[src/rtl/send_board_if.sv]
// Handshake and data bundle between the game controller, send_board and the UART transmitter.
// The slave modport is the send_board view; the master modport is the controller/UART view.
interface send_board_if #(
  parameter int ROWS = 3,
  parameter int COLS = 3
);
  localparam int CELLS = ROWS * COLS;

  logic             req;
  logic             target_a;
  logic [CELLS-1:0] board_a;
  logic [CELLS-1:0] board_b;
  logic             ready;
  logic             done;
  logic             uart_wr;
  logic [7:0]       uart_d;
  logic             uart_ready;

  modport slave (
    input  req,
    input  target_a,
    input  board_a,
    input  board_b,
    input  uart_ready,
    output ready,
    output done,
    output uart_wr,
    output uart_d
  );

  modport master (
    output req,
    output target_a,
    output board_a,
    output board_b,
    output uart_ready,
    input  ready,
    input  done,
    input  uart_wr,
    input  uart_d
  );
endinterface

[src/rtl/send_board.sv]
// Serializes a latched two-player board snapshot as ASCII rows plus a turn prompt
// onto the UART byte interface, one strobe every other cycle at most.
module send_board #(
  parameter int ROWS = 3,
  parameter int COLS = 3
) (
  input  logic         clk,
  input  logic         reset,
  send_board_if.slave  bus
);

  localparam int CELLS = ROWS * COLS;
  localparam int ROW_W = (ROWS > 1) ? $clog2(ROWS) : 1;
  localparam int COL_W = (COLS > 1) ? $clog2(COLS) : 1;
  localparam int IDX_W = (CELLS > 1) ? $clog2(CELLS) : 1;

  localparam logic [ROW_W-1:0] ROW_LAST = ROW_W'(ROWS - 1);
  localparam logic [COL_W-1:0] COL_LAST = COL_W'(COLS - 1);

  typedef enum logic [2:0] {
    S_IDLE   = 3'd0,
    S_CELL   = 3'd1,
    S_CR     = 3'd2,
    S_LF     = 3'd3,
    S_TURN   = 3'd4,
    S_PROMPT = 3'd5,
    S_GAP    = 3'd6,
    S_DONE   = 3'd7
  } state_t;

  state_t           state_q, state_d;
  state_t           ret_q, ret_d;
  logic [ROW_W-1:0] row_q, row_d;
  logic [COL_W-1:0] col_q, col_d;
  logic [CELLS-1:0] a_q, a_d;
  logic [CELLS-1:0] b_q, b_d;
  logic             tgt_q, tgt_d;
  logic             busy_q, busy_d;
  logic             wr_q, wr_d;
  logic [7:0]       dat_q, dat_d;
  logic             done_q, done_d;

  logic             emit_s;
  logic [7:0]       char_s;
  state_t           next_s;
  logic [ROW_W-1:0] row_nx_s;
  logic [COL_W-1:0] col_nx_s;
  logic [IDX_W-1:0] idx_s;

  // A cell claimed by both players can only come from a corrupt board, so flag it visibly.
  function automatic logic [7:0] cell_char(input logic a, input logic b);
    logic [7:0] ch;
    case ({a, b})
      2'b10:   ch = 8'h58;
      2'b01:   ch = 8'h4F;
      2'b00:   ch = 8'h2E;
      2'b11:   ch = 8'h23;
      default: ch = 8'h23;
    endcase
    return ch;
  endfunction

  // Next-state, counter and output-register computation.
  always_comb begin
    state_d  = state_q;
    ret_d    = ret_q;
    row_d    = row_q;
    col_d    = col_q;
    a_d      = a_q;
    b_d      = b_q;
    tgt_d    = tgt_q;
    busy_d   = busy_q;
    wr_d     = 1'b0;
    dat_d    = dat_q;
    done_d   = 1'b0;
    emit_s   = 1'b0;
    char_s   = 8'h00;
    next_s   = S_IDLE;
    row_nx_s = row_q;
    col_nx_s = col_q;
    idx_s    = IDX_W'(row_q) * IDX_W'(COLS) + IDX_W'(col_q);

    case (state_q)
      S_IDLE: begin
        if (bus.req) begin
          busy_d  = 1'b1;
          a_d     = bus.board_a;
          b_d     = bus.board_b;
          tgt_d   = bus.target_a;
          row_d   = '0;
          col_d   = '0;
          state_d = S_CELL;
        end else begin
          busy_d  = 1'b0;
        end
      end
      S_CELL: begin
        emit_s = 1'b1;
        char_s = cell_char(a_q[idx_s], b_q[idx_s]);
        if (col_q == COL_LAST) begin
          col_nx_s = '0;
          next_s   = S_CR;
        end else begin
          col_nx_s = col_q + COL_W'(1);
          next_s   = S_CELL;
        end
      end
      S_CR: begin
        emit_s = 1'b1;
        char_s = 8'h0D;
        next_s = S_LF;
      end
      S_LF: begin
        emit_s = 1'b1;
        char_s = 8'h0A;
        if (row_q == ROW_LAST) begin
          next_s   = S_TURN;
        end else begin
          row_nx_s = row_q + ROW_W'(1);
          next_s   = S_CELL;
        end
      end
      S_TURN: begin
        emit_s = 1'b1;
        char_s = tgt_q ? 8'h58 : 8'h4F;
        next_s = S_PROMPT;
      end
      S_PROMPT: begin
        // No trailing newline: the receiver's '?' continues on this line.
        emit_s = 1'b1;
        char_s = 8'h3E;
        next_s = S_DONE;
      end
      S_GAP: begin
        state_d = ret_q;
      end
      S_DONE: begin
        done_d  = 1'b1;
        state_d = S_IDLE;
      end
      default: begin
        state_d = S_IDLE;
        busy_d  = 1'b1;
      end
    endcase

    // Byte-emitting states only advance (counters included) when the UART accepts.
    if (emit_s && bus.uart_ready) begin
      wr_d    = 1'b1;
      dat_d   = char_s;
      ret_d   = next_s;
      row_d   = row_nx_s;
      col_d   = col_nx_s;
      state_d = S_GAP;
    end else begin
      wr_d    = 1'b0;
    end
  end

  // State and output registers with synchronous reset.
  always_ff @(posedge clk) begin
    if (reset) begin
      state_q <= S_IDLE;
      ret_q   <= S_IDLE;
      row_q   <= '0;
      col_q   <= '0;
      a_q     <= '0;
      b_q     <= '0;
      tgt_q   <= 1'b0;
      busy_q  <= 1'b1;
      wr_q    <= 1'b0;
      dat_q   <= 8'h00;
      done_q  <= 1'b0;
    end else begin
      state_q <= state_d;
      ret_q   <= ret_d;
      row_q   <= row_d;
      col_q   <= col_d;
      a_q     <= a_d;
      b_q     <= b_d;
      tgt_q   <= tgt_d;
      busy_q  <= busy_d;
      wr_q    <= wr_d;
      dat_q   <= dat_d;
      done_q  <= done_d;
    end
  end

  assign bus.ready   = ~bus.req & ~busy_q;
  assign bus.done    = done_q;
  assign bus.uart_wr = wr_q;
  assign bus.uart_d  = dat_q;

endmodule

[src/flat_wrapper.sv]
// flat-port wrapper written by rule: the top's interface ports become plain ports
module send_board_flat 
#(
  parameter int ROWS = 3,
  parameter int COLS = 3
)
  (clk, reset, bus_req, bus_target_a, bus_board_a, bus_board_b, bus_uart_ready, bus_ready, bus_done, bus_uart_wr, bus_uart_d);
  send_board_if #(.ROWS(ROWS), .COLS(COLS)) bus_i ();
  input  logic clk;
  input  logic reset;
  input wire logic [$bits(bus_i.req)-1:0] bus_req;
  input wire logic [$bits(bus_i.target_a)-1:0] bus_target_a;
  input wire logic [$bits(bus_i.board_a)-1:0] bus_board_a;
  input wire logic [$bits(bus_i.board_b)-1:0] bus_board_b;
  input wire logic [$bits(bus_i.uart_ready)-1:0] bus_uart_ready;
  output wire logic [$bits(bus_i.ready)-1:0] bus_ready;
  output wire logic [$bits(bus_i.done)-1:0] bus_done;
  output wire logic [$bits(bus_i.uart_wr)-1:0] bus_uart_wr;
  output wire logic [$bits(bus_i.uart_d)-1:0] bus_uart_d;
  assign bus_i.req = bus_req;
  assign bus_i.target_a = bus_target_a;
  assign bus_i.board_a = bus_board_a;
  assign bus_i.board_b = bus_board_b;
  assign bus_i.uart_ready = bus_uart_ready;
  assign bus_ready = bus_i.ready;
  assign bus_done = bus_i.done;
  assign bus_uart_wr = bus_i.uart_wr;
  assign bus_uart_d = bus_i.uart_d;
  send_board #(.ROWS(ROWS), .COLS(COLS)) u_core (.clk(clk), .reset(reset), .bus(bus_i));
endmodule
[config.mk]
export PLATFORM = ihp-sg13g2
export DESIGN_NAME = send_board_flat
export DESIGN_NICKNAME = d
export VERILOG_FILES = /design/src/rtl/send_board_if.sv /design/src/rtl/send_board.sv /design/src/flat_wrapper.sv
export SDC_FILE = /design/constraint.sdc
export NUM_CORES = 1
export LEC_CHECK = 0
export BUFFER_PORTS_ARGS = -buffer_cell sg13g2_buf_4
export CAP_MARGIN = 5
export CORE_MARGIN = 25
export CORE_UTILIZATION = 52
export DETAILED_ROUTE_END_ITERATION = 8
export PLACE_DENSITY = 0.79
export SETUP_SLACK_MARGIN = 0.15
export SYNTH_ARGS = -nofsm -noshare
export SYNTH_HDL_FRONTEND = slang
export SYNTH_SLANG_ARGS = --single-unit
[constraint.sdc]
create_clock -name clk -period 1.37 [get_ports clk]
set_input_delay 0.2055 -clock clk [delete_from_list [all_inputs] [get_ports clk]]
set_output_delay 0.2055 -clock clk [all_outputs]
set_load 0.02 [all_outputs]
## Word-level counts from Yosys, hierarchy flattened

Index checks and enable logic that the tools add are counted.

- Shift operators: 0
- Magnitude comparators: 1
- Mux-type cells: 25
- Multiply operators: 1
- Add/subtract/negate cells: 3
- Reductions and logical operators: 14
- Bitwise operators: 3
- Equal/unequal tests: 17
- Div/mod/pow operators: 0

Operators with widths:

| kind | number |
|---|---|
| one-hot mux 8 bit (5 select lines) | 1 |
| one-hot mux 8 bit (4 select lines) | 1 |
| two-way mux 2 bit | 9 |
| one-hot mux 3 bit (5 select lines) | 1 |
| equality test 3 bit (second input constant) | 4 |
| two-way mux 3 bit | 3 |
| one-hot mux 3 bit (3 select lines) | 1 |
| binary-select mux 1 bit (select 4 bit) | 2 |
| equality test 2 bit (second input constant) | 4 |
| inequality test 2 bit (second input constant) | 4 |
| equality test 3 x 2 -> 1 bit (second input constant) | 2 |
| two-way mux 1 bit | 6 |
| AND reduction 2 bit | 3 |
| less-than comparator 4 x 5 -> 1 bit (second input constant) | 1 |
| two-way mux 5 bit | 1 |
| OR reduction 5 bit | 1 |
| adder 2 x 1 -> 2 bit (second input constant) | 2 |
| adder 4 x 2 -> 4 bit | 1 |
| multiplier 2 x 2 -> 4 bit (second input constant) | 1 |
| AND reduction 4 bit | 1 |
| nonzero test 2 bit | 2 |
| nonzero test 4 bit | 1 |
| equality test 3 x 1 -> 1 bit (second input constant) | 1 |
| zero test 3 bit | 1 |
| 9 further kinds | 10 |

- Memories kept: 0
- Memory bits (writable): 0
- Bits in registers: 40
- Latch bits: 0
- Input bits: 23
- Logic and storage cells: 76
- Bits in read-only memories: 0

## Logic depth before layout (Yosys ltp)

Gate-level depths: netlist (run 1).

- Word-level depth: 7
- Gate-level depth with buffers: 9

## Worst setup path after synthesis (run 1)

Ideal clock, no wire load.

- Path kind: register to register
- Start point: register u_core.col_q[1]
- End point: register u_core.dat_q[1] (netlist: u_core.bus.uart_d[1])
- Clock period less this slack: 1.386 ns
- Setup time: 0.122 ns
- Data required time: 1.248 ns
- Path buffers: 0
- Cell stages (with the launch flop): 8
- Data arrival time: 1.264 ns
- Slack: -0.016 ns
- Cell sequence: dfrbpq_1 -> xor2_1 -> mux2_1 -> or2_1 -> a221oi_1 -> o21ai_1 -> a221oi_1 -> o21ai_1

- Longest elaborated chain between the ends: 6
- Elaborated cells between the ends (all ways): 11
- Those cells by class: 1 x add/sub; 3 x eq/ne; 6 x mux; 1 x reduce/logical

RTL lines:

| element | RTL line | source |
|---|---|---|
| from (decl) | send_board.sv:34 | `logic [COL_W-1:0] col_q, col_d;` |
| from (signal assigned) | send_board.sv:178 | `col_q <= col_d;` |
| adder 4 x 2 -> 4 bit * | send_board.sv:81 | `idx_s = IDX_W'(row_q) * IDX_W'(COLS) + IDX_W'(col_q);` |
| binary-select mux 1 bit (select 4 bit) | send_board.sv:99 | `char_s = cell_char(a_q[idx_s], b_q[idx_s]);` |
| two-way mux 1 bit (not written as such) | send_board.sv:99 |  |
| equality test 2 bit, or another cell as far along | send_board.sv:53 | `case ({a, b})` |
| one-hot mux 8 bit (4 select lines) * | send_board.sv:53 |  |
| one-hot mux 8 bit (5 select lines) * | send_board.sv:83 | `case (state_q)` |
| to (signal assigned) | send_board.sv:184 | `dat_q <= dat_d;` |
| to (decl) | send_board.sv:40 | `logic [7:0] dat_q, dat_d;` |

Every way passes the cells marked *; elsewhere a longest branch is shown, timed or not. The select of a mux whose other input is x is not followed.
A chain may end at the register's enable or synchronous reset.

## Worst setup path after layout (run 1)

- Start point: register u_core.row_q[1]
- End point: register u_core.dat_q[0] (netlist: u_core.bus.uart_d[0])

- Longest elaborated chain between the ends: 7
- Elaborated cells between the ends (all ways): 12
- Those cells by class: 1 x add/sub; 1 x mul; 3 x eq/ne; 6 x mux; 1 x reduce/logical

RTL lines:

| element | RTL line | source |
|---|---|---|
| from (decl) | send_board.sv:33 | `logic [ROW_W-1:0] row_q, row_d;` |
| from (signal assigned) | send_board.sv:177 | `row_q <= row_d;` |
| multiplier 2 x 2 -> 4 bit * | send_board.sv:81 |  |
| adder 4 x 2 -> 4 bit * | send_board.sv:81 |  |
| binary-select mux 1 bit (select 4 bit) | send_board.sv:99 |  |
| two-way mux 1 bit (not written as such) | send_board.sv:99 |  |
| equality test 2 bit, or another cell as far along | send_board.sv:53 |  |
| one-hot mux 8 bit (4 select lines) * | send_board.sv:53 |  |
| one-hot mux 8 bit (5 select lines) * | send_board.sv:83 |  |

Marked as above.

==> metrics.txt, run 1 <==
port bufs 32; DRC errors left 0; Unique masters post-synth 31; largest area contributor in the netlist dfrbpq_1; Critical path buffers and inverters 3; TritonRoute pass-1 iters 4; Layout Nets 417; RSZ-0062 raised after global routing yes; Root Driver buf_4; Critical Path Source Type register; Tap Count 0; count of pins over their slew limit 0; Worst VDD drop 5470 uV; fillers 391; die span in x 139 um; Max Freq 717 MHz; worst slew pin tran 0.245 ns; Initial Util 53.7%; die area 19300 um2; post-DR vias/cell 5.53; P_int 2.35 mW; Critical Path AT 1.48 ns; Ports 34; vias in the first global route 2254; first-pass GRT wire length 13500 um; endpoints failing setup 3; clock share of power 17.9%; most frequent cells in the layout nand2_1 (53), buf_4 (43), buf_1 (41); Flop pwr share 59.2%; Routed Antenna Nets 0; pwr dens 572 nW/um2; Avg Cell Area, Syn 14.7 um2; crit-path leading delay family buffers and inverters; Core Area 7680 um2; main flop type after synthesis dfrbpq_1; Largest stage delay, worst path 0.20 ns; num rows 23; CP required 1.46 ns; initial antenna violation count 0; worst hold path type input port to register; CTS tree done; Initial DRC Count 140; hold slack 0.133 ns; Syn Std Cell Area 4130 um2; switching share of total power 23.2%; GPL Wtd Cong 0.486; layout cell share with drive strength beyond 1 20.1%; max_cap viols 0; Reg area 1920 um2; failing checks negative setup slack; Num CTS Buffers 9; slack of the critical path -0.0241 ns; crit path max fanout 4; CP cell instances xor2_1 -> buf_2 -> mux2_1 -> nor2b_2 -> o21ai_1 -> o21ai_1 -> buf_2 -> buf_1 -> nand2_1 -> a221oi_1; total of warnings raised by yosys 1; area share of the largest cell type after synthesis 46.3%; # hold bufs at CTS 0; Max-slew headroom 90.2%; drt total wl 8470 um; skew final 0.00548 ns; CP endpoint kind register; Max stage delay cell, worst path dfrbpq_2; GR Overflow Total 0; max-fanout violation count 0; status finished with violations; Sw Pwr 0.710 mW; GRT Overall Usage 6.15%; Synth Register Bits 39; period utilisation layout 102%; Die H 139 um; total number of vias 2206; area of the multi-input gates 1970 um2; largest net degree at the start of global routing 9; Mapped Cells 281; # H-tree levels 3; hpwl dp 6530 um; n_diodes 0; endpoints failing hold 0; Reg clk slew, reported paths 0.04 ns; clock buffer depth 2; Synth area leaders dfrbpq_1 (46%), nand2_1 (9.9%), a21oi_1 (7.3%); Clock Sink Count 39; fin crit period 1.39 ns; Util after Layout 69.8%; post-synthesis sequential area ratio 46.3%; kind of critical path register to register; average wire per standard cell 21.2 um; Static Leakage 174 nW; combinational share of power 22.9%; layout overhead on the synthesized area 29.9%; most common cell after layout, fill and taps aside nand2_1; Worst-Skew Late Latency 0.23 ns
[synthesized netlist by cell type (8+ instances only)]
cell type	count
nand2_1	56
inv_1	12
a21oi_1	33
nand2b_1	8
nor2b_1	9
nor2_1	18
buf_1	14
o21ai_1	17
and2_1	8
dfrbpq_1	39
a22oi_1	10
a221oi_1	11
[cell type report]
class | instances | share of cell area, %
clock buffer | 15 | 3.25
clock inverter | 1 | 0.102
inverter | 12 | 1.25
multi-input combinational | 207 | 36.7
sequential | 39 | 35.8
tie | 40 | 5.42
timing repair buffer | 85 | 17.5
[worst paths after layout]
path	cells after the start	to	start	slack (ns)
setup / recovery	10	u_core.bus.uart_d[0]	u_core.row_q[1]	-0.02
hold / removal	2	u_core.bus.uart_d[0]	reset	0.13
setup reg to reg	10	u_core.bus.uart_d[0]	u_core.row_q[1]	-0.02
hold reg to reg	2	u_core.b_q[5]	u_core.b_q[5]	0.30
[metal layers]
metal	routed length, um	global-route usage, %
Metal5	37	0
Metal4	370	0.235
Metal3	3400	9.10
Metal2	4660	16.1
[repair_timing]
action / 4_1_cts / 5_1_grt
setup buffers: 9 / 7
pin swaps: 12 / 7
gates resized for setup: 16 / 12
endpoints found under the setup margin: 20 / 11
[cell families (layout without fill, tap and decap cells)]
| family | Yosys count | in the layout | share of synthesized area [%] |
|---|---|---|---|
| AOI/OAI and AO/OA | 77 | 77 | 19.3 |
| xor gates and xnor gates | 1 | 1 | 0.352 |
| buffers and inverters | 33 | 113 | 6.90 |
| DFF | 39 | 39 | 46.3 |
| muxes | 3 | 3 | 1.36 |
| other | 2 | 40 | 0.352 |
| and+or+nand+nor | 126 | 126 | 25.4 |
[sequential cells by signal, indices dropped and copies added, names as in the netlist]
register            count
u_core.busy_q           1
u_core.row_q            2
u_core.ret_q            3
u_core.b_q              9
u_core.bus.uart_wr      1
u_core.a_q              9
u_core.state_q          3
u_core.bus.uart_d       7
u_core.col_q            2
u_core.tgt_q            1
u_core.bus.done         1
[power groups by stage]
stage / Clock (mW) / Sequential (mW) / Combinational [mW]
2_1_floorplan: 0 / 1.81 / 0.424
3_3_place_gp: 0 / 1.82 / 0.626
3_5_place_dp: 0 / 1.83 / 0.642
4_1_cts: 0.568 / 1.81 / 0.675
5_1_grt: 0.615 / 1.82 / 0.769
6_report: 0.550 / 1.81 / 0.701
[worst register-to-register path, stage by stage, from the launching register on]
cell and delay [ns]:
dfrbpq_2 0.20, xor2_1 0.15, buf_2 0.12, mux2_1 0.10, nor2b_2 0.10, o21ai_1 0.08, o21ai_1 0.12, buf_2 0.13
buf_1 0.09, nand2_1 0.05, a221oi_1 0.12
[per-stage QoR]
step / cell area (um2) / power [mW] / TNS [ns] / setup WS (ns) / instances
after CTS: 5270 / 3.05 / 0 / 0.0315 / 392
after global placement: 4950 / 2.45 / -0.109 / -0.0433 / 367
after detailed placement: 4950 / 2.47 / -0.396 / -0.0910 / 367
after floorplan: 4410 / 2.24 / 0 / 0.0176 / 319
final: 5360 / 3.06 / -0.0495 / -0.0241 / 399
after global routing: 5360 / 3.21 / -0.476 / -0.0910 / 399
(Power assumes the default switching activity.)
==> run 2, diff against run 1 <==
--- a/config.mk
+++ b/config.mk
@@ -8,10 +8,11 @@
 export BUFFER_PORTS_ARGS = -buffer_cell sg13g2_buf_4
 export CAP_MARGIN = 5
 export CORE_MARGIN = 25
-export CORE_UTILIZATION = 52
+export CORE_UTILIZATION = 50
+export CTS_BUF_LIST = sg13g2_buf_16
 export DETAILED_ROUTE_END_ITERATION = 8
-export PLACE_DENSITY = 0.79
-export SETUP_SLACK_MARGIN = 0.15
+export PLACE_DENSITY = 0.76
+export SETUP_SLACK_MARGIN = 0.02
 export SYNTH_ARGS = -nofsm -noshare
 export SYNTH_HDL_FRONTEND = slang
 export SYNTH_SLANG_ARGS = --single-unit
==> run 2 against run 1 <==
  * The run still ends with negative setup slack unresolved
  * Clock power increased by 150%
  * Via count increased by 0.82%
  * Final area increased by 3.9%
  * Combinational power decreased by 2%
  * Fmax decreased by 2.6%
  * Core utilization increased by 1.2 points
  * Critical path depth decreased by 1
  * Critical path type unchanged
  * Critical endpoint is now u_core.bus.uart_d[5]
  * Largest power group unchanged
  * Highest routed layer is now Metal4
==> metrics.txt, run 2 (synthesis gave the netlist of run 1 again) <==
GRT Overall Usage 6.11%; Static Leakage 185 nW; GPL Wtd Cong 0.487; most common cell after layout, fill and taps aside nand2_1; most frequent cells in the layout nand2_1 (52), tiehi (39), buf_4 (35), dfrbpq_1 (35), buf_1 (33); failing checks negative setup slack; Max stage delay cell, worst path o21ai_1; slack of the critical path -0.0615 ns; port bufs 32; die area 19800 um2; switching share of total power 21.7%; endpoints failing setup 7; Clock Sink Count 39; CP required 1.41 ns; pwr dens 692 nW/um2; Area after DPL 4930 um2; drt total wl 8680 um; vias in the first global route 2228; Largest stage delay, worst path 0.20 ns; endpoints failing hold 0; total number of vias 2224; # H-tree levels 3; initial antenna violation count 0; Worst-Skew Late Latency 0.16 ns; hold slack 0.214 ns; worst hold path type input port to register; die span in x 141 um; Sw Pwr 0.837 mW; P_int 3.02 mW; Critical Path Source Type register; Layout Cells excl Fill 393; fin crit period 1.43 ns; Root Driver buf_16; first-pass GRT wire length 13700 um; combinational share of power 17.8%; TritonRoute pass-1 iters 4; Num CTS Buffers 9; post-route cell area 5570 um2; count of pins over their slew limit 0; Initial DRC Count 106; skew final 0.00286 ns; max-fanout violation count 0; Worst VDD drop 7560 uV; clock buffer depth 2; clock share of power 35.1%; average wire per standard cell 22.1 um; RSZ-0062 raised after global routing yes; CP endpoint kind register; post-DR vias/cell 5.66; CP cell instances xor2_1 -> buf_2 -> mux2_1 -> nor2b_2 -> o21ai_1 -> o21ai_1 -> buf_2 -> mux2_2 -> nand2_2; layout cell share with drive strength beyond 1 18.6%; GR Overflow Total 0; max_cap viols 0; Layout Nets 412; Reg clk slew, reported paths 0.02 ns; largest net degree at the start of global routing 9; Tap Count 0; # hold bufs at CTS 0; Routed Antenna Nets 0; layout overhead on the synthesized area 35.0%; Place WS -0.0862 ns; hpwl dp 6790 um; Placed Cells 366; period utilisation layout 104%; kind of critical path register to register; worst slew pin tran 0.284 ns; crit path max fanout 4; Max Freq 699 MHz; num rows 23; Max-slew headroom 88.7%; fillers 361; Initial Util 52.6%; CTS tree done; status finished with violations; DRC errors left 0; n_diodes 0; Ports 34; Critical Path AT 1.47 ns; Core Area 7850 um2; Flop pwr share 47.0%; Die H 141 um; final setup TNS -0.227 ns
## run 2: changes by cell type in the layout (fill, tap and decap cells not counted), moves of 4 or more
| cell | delta |
|---|---|
| buf_2 | -4 |
| buf_16 | +9 |
| buf_4 | -8 |
| buf_1 | -8 |
| inv_1 | +6 |
## run 2: cell type report
| type | instances | area (um2) | share of cell area (%) |
|---|---|---|---|
| Sequential cell | 39 | 1920 | 34.4 |
| Timing Repair Buffer | 80 | 900 | 16.2 |
| Multi-Input combinational cell | 207 | 1950 | 35.1 |
| Inverter | 12 | 65.3 | 1.17 |
| Clock inverter | 6 | 32.7 | 0.587 |
| Clock buffer | 9 | 408 | 7.33 |
| Tie cell | 40 | 290 | 5.21 |
## run 2: path summary, 6_finish.rpt
check	startpoint	end	slack [ns]	cells past startpoint
max	u_core.col_q[1]	u_core.bus.uart_d[5]	-0.06	9
min	bus_board_a[4]	u_core.a_q[4]	0.21	3
max reg2reg	u_core.col_q[1]	u_core.bus.uart_d[5]	-0.06	9
min reg2reg	u_core.a_q[4]	u_core.a_q[4]	0.30	2
## run 2: timing repair
action | 4_1_cts | 5_1_grt
gates resized for setup | 14 | 10
pin swaps | 10 | 7
endpoints found under the setup margin | 7 | 21
setup buffers | 7 | 5
gates cloned | 0 | 0
hold endpoints to repair | 0 | 0
## run 2: worst max-delay path, delay by kind of cell (launching register included)
| kind | cells | cell delay (ns) |
|---|---|---|
| flops | 1 | 0.19 |
| simple gates | 2 | 0.14 |
| xor+xnor | 1 | 0.14 |
| mux | 2 | 0.29 |
| compound gates | 2 | 0.26 |
| buf+inv | 2 | 0.29 |
## run 2: power by group through the flow
stage          registers (mW)  clock network, mW  logic [mW]
2_1_floorplan            1.81                  0       0.424
3_3_place_gp             1.82                  0       0.631
3_5_place_dp             1.82                  0       0.644
4_1_cts                  1.81               1.37       0.664
5_1_grt                  1.83               1.42       0.768
6_report                 1.81               1.35       0.687
## run 2: metrics by stage
step	utilization (%)	total power [mW]
4_1_cts	69.6	3.85
5_1_grt	71.0	4.02
3_5_place_dp	62.9	2.47
6_report	71.0	3.86
3_3_place_gp	62.9	2.45
2_1_floorplan	-	2.24
## run 2: per-layer routing
metal   wire [um]  up-vias  share of wire, %  global-route usage, %
Metal5          0        -                 0                      0
Metal4        480        0               5.5                      0
Metal3       3690       83                43                   9.81
Metal2       4510      973                52                   15.3
Metal1          -     1168                 -                      -
==> run 3, diff against run 2 <==
--- a/config.mk
+++ b/config.mk
@@ -9,7 +9,6 @@
 export CAP_MARGIN = 5
 export CORE_MARGIN = 25
 export CORE_UTILIZATION = 50
-export CTS_BUF_LIST = sg13g2_buf_16
 export DETAILED_ROUTE_END_ITERATION = 8
 export PLACE_DENSITY = 0.76
 export SETUP_SLACK_MARGIN = 0.02
==> run 3 against run 2 <==
  * The flow still finishes with violations (negative setup slack)
  * Critical path depth increased by 1
  * Power decreased by 20%
  * Clock skew increased by 0.0082 ns
  * First-iteration DRC count increased by 39%
  * Wire length decreased by 0.46%
==> metrics.txt, run 3 (synthesis gave the netlist of run 1 again) <==
status finished with violations; failing checks negative setup slack; area of the multi-input gates 1960 um2; reg2reg start u_core.col_q[0]; Register-to-Register Path Depth 10; Metal3 wire len 3690 um; Max-slew headroom 91.2%; drt total wl 8640 um; Routed Antenna Nets 0; DRC errors left 0; Core Area 7850 um2; Ports 34; max_cap viols 0; wire length on Metal2 4610 um; Tap Count 0; FF-to-FF End u_core.bus.uart_d[1]; Critical Path AT 1.56 ns; initial antenna violation count 0; GR Overflow Total 0; R2R setup slack -0.08 ns; die span in x 141 um; CP required 1.48 ns; clock buffer depth 2; Metal4 Routed Length 333 um; Reg clk slew, reported paths 0.05 ns; largest net degree at the start of global routing 9; Clock Sink Count 39; layout overhead on the synthesized area 29.2%; die area 19800 um2; num rows 23; most frequent cells in the layout nand2_1 (53), buf_4 (44), buf_1 (41); Util after Layout 67.9%; Worst VDD drop 10500 uV; vias in the first global route 2201; Layout Cells excl Fill 395; total number of vias 2206; average wire per standard cell 21.9 um; kind of critical path register to register; CTS tree done; P_int 2.34 mW; layout cell share with drive strength beyond 1 18.2%; worst hold path type input port to register; Placed Cells 366; combinational share of power 22.9%; fin crit period 1.45 ns; fillers 380; Sw Pwr 0.731 mW; Num CTS Buffers 9; hpwl dp 6790 um; Reg area 1920 um2; Static Leakage 191 nW; Max Freq 691 MHz; # H-tree levels 3; count of pins over their slew limit 0; worst slew pin tran 0.221 ns; endpoints failing setup 7; Layout Nets 414; Critical Path Source Type register; Flop pwr share 58.8%; slack of the critical path -0.0768 ns; post-route cell area 5330 um2; period utilisation layout 106%; Root Driver buf_4; first-pass GRT wire length 13500 um; Die H 141 um; crit path from u_core.col_q[0]; final setup TNS -0.315 ns; GRT Overall Usage 6.17%; # hold bufs at CTS 0; endpoints failing hold 0; switching share of total power 23.8%; Initial Util 52.6%; crit path max fanout 6; TritonRoute pass-1 iters 5; CP endpoint kind register; port bufs 32; Area after DPL 4930 um2; Place WS -0.0862 ns; pwr dens 576 nW/um2; worst hold stages 3; GPL Wtd Cong 0.487; clock share of power 18.3%; Initial DRC Count 147; RSZ-0062 raised after global routing yes; n_diodes 0; max-fanout violation count 0; post-DR vias/cell 5.58; skew final 0.0110 ns; most common cell after layout, fill and taps aside nand2_1; Worst-Skew Late Latency 0.24 ns; Worst setup endpoint u_core.bus.uart_d[1]
-- run 3: cell types whose count changed in the layout (fill, tap and decap cells not counted), moves of 2 or more --
cell,change
buf_1,+8
buf_4,+9
inv_1,-5
buf_16,-9
buf_2,-2
-- run 3: power by group through the flow --
stage | sequential (mW) | combinational (mW) | clock [mW]
6_report | 1.81 | 0.704 | 0.560
5_1_grt | 1.82 | 0.781 | 0.634
4_1_cts | 1.80 | 0.676 | 0.574
3_5_place_dp | 1.82 | 0.644 | 0
3_3_place_gp | 1.82 | 0.631 | 0
2_1_floorplan | 1.81 | 0.424 | 0
-- run 3: cell type report --
cell class	instances	share of cell area, %
Inverter	12	1.23
Timing Repair Buffer	82	17.4
Clock buffer	14	3.13
Clock inverter	1	0.102
Tie cell	40	5.45
Sequential cell	39	36.0
Multi-Input combinational cell	207	36.7
-- run 3: worst max-delay path, cell delays in order (launching register included) --
cell      delay [ns]
dfrbpq_2        0.22
buf_8           0.09
nor2b_2         0.08
buf_1           0.09
a221oi_1        0.07
a21o_1          0.14
a221oi_1        0.15
o21ai_1         0.12
buf_8           0.10
a221oi_1        0.16
o21ai_1         0.11
-- run 3: stage by stage --
step | power (mW) | hold slack [ns]
after floorplan | 2.24 | 0.275
after global placement | 2.45 | 0.279
after detailed placement | 2.47 | 0.291
after CTS | 3.05 | 0.125
after global routing | 3.23 | 0.114
final | 3.07 | 0.133
-- run 3: worst min-delay path by stage --
stage | start | to | slack [ns]
5_1_grt | bus_board_a[4] | u_core.a_q[4] | 0.11
6_report | bus_board_a[5] | u_core.a_q[5] | 0.13
3_5_place_dp | u_core.a_q[4] | u_core.a_q[4] | 0.29
2_1_floorplan | u_core.a_q[4] | u_core.a_q[4] | 0.28
3_3_place_gp | u_core.bus.uart_d[1] | u_core.bus.uart_d[1] | 0.28
4_1_cts | bus_board_a[5] | u_core.a_q[5] | 0.12
-- run 3: per-layer routing --
metal / GRT usage (%) / vias to the layer above / part of all wire [%]
Metal5: 0 / - / 0
Metal3: 9.68 / 54 / 43
Metal2: 15.5 / 978 / 53
Metal1: - / 1174 / -
Metal4: 0.164 / 0 / 3.9
-- run 3: what timing repair did --
action	4_1_cts	5_1_grt
pin swaps	5	11
setup buffers	7	7
setup endpoints to repair	7	16
gates resized for setup	13	8
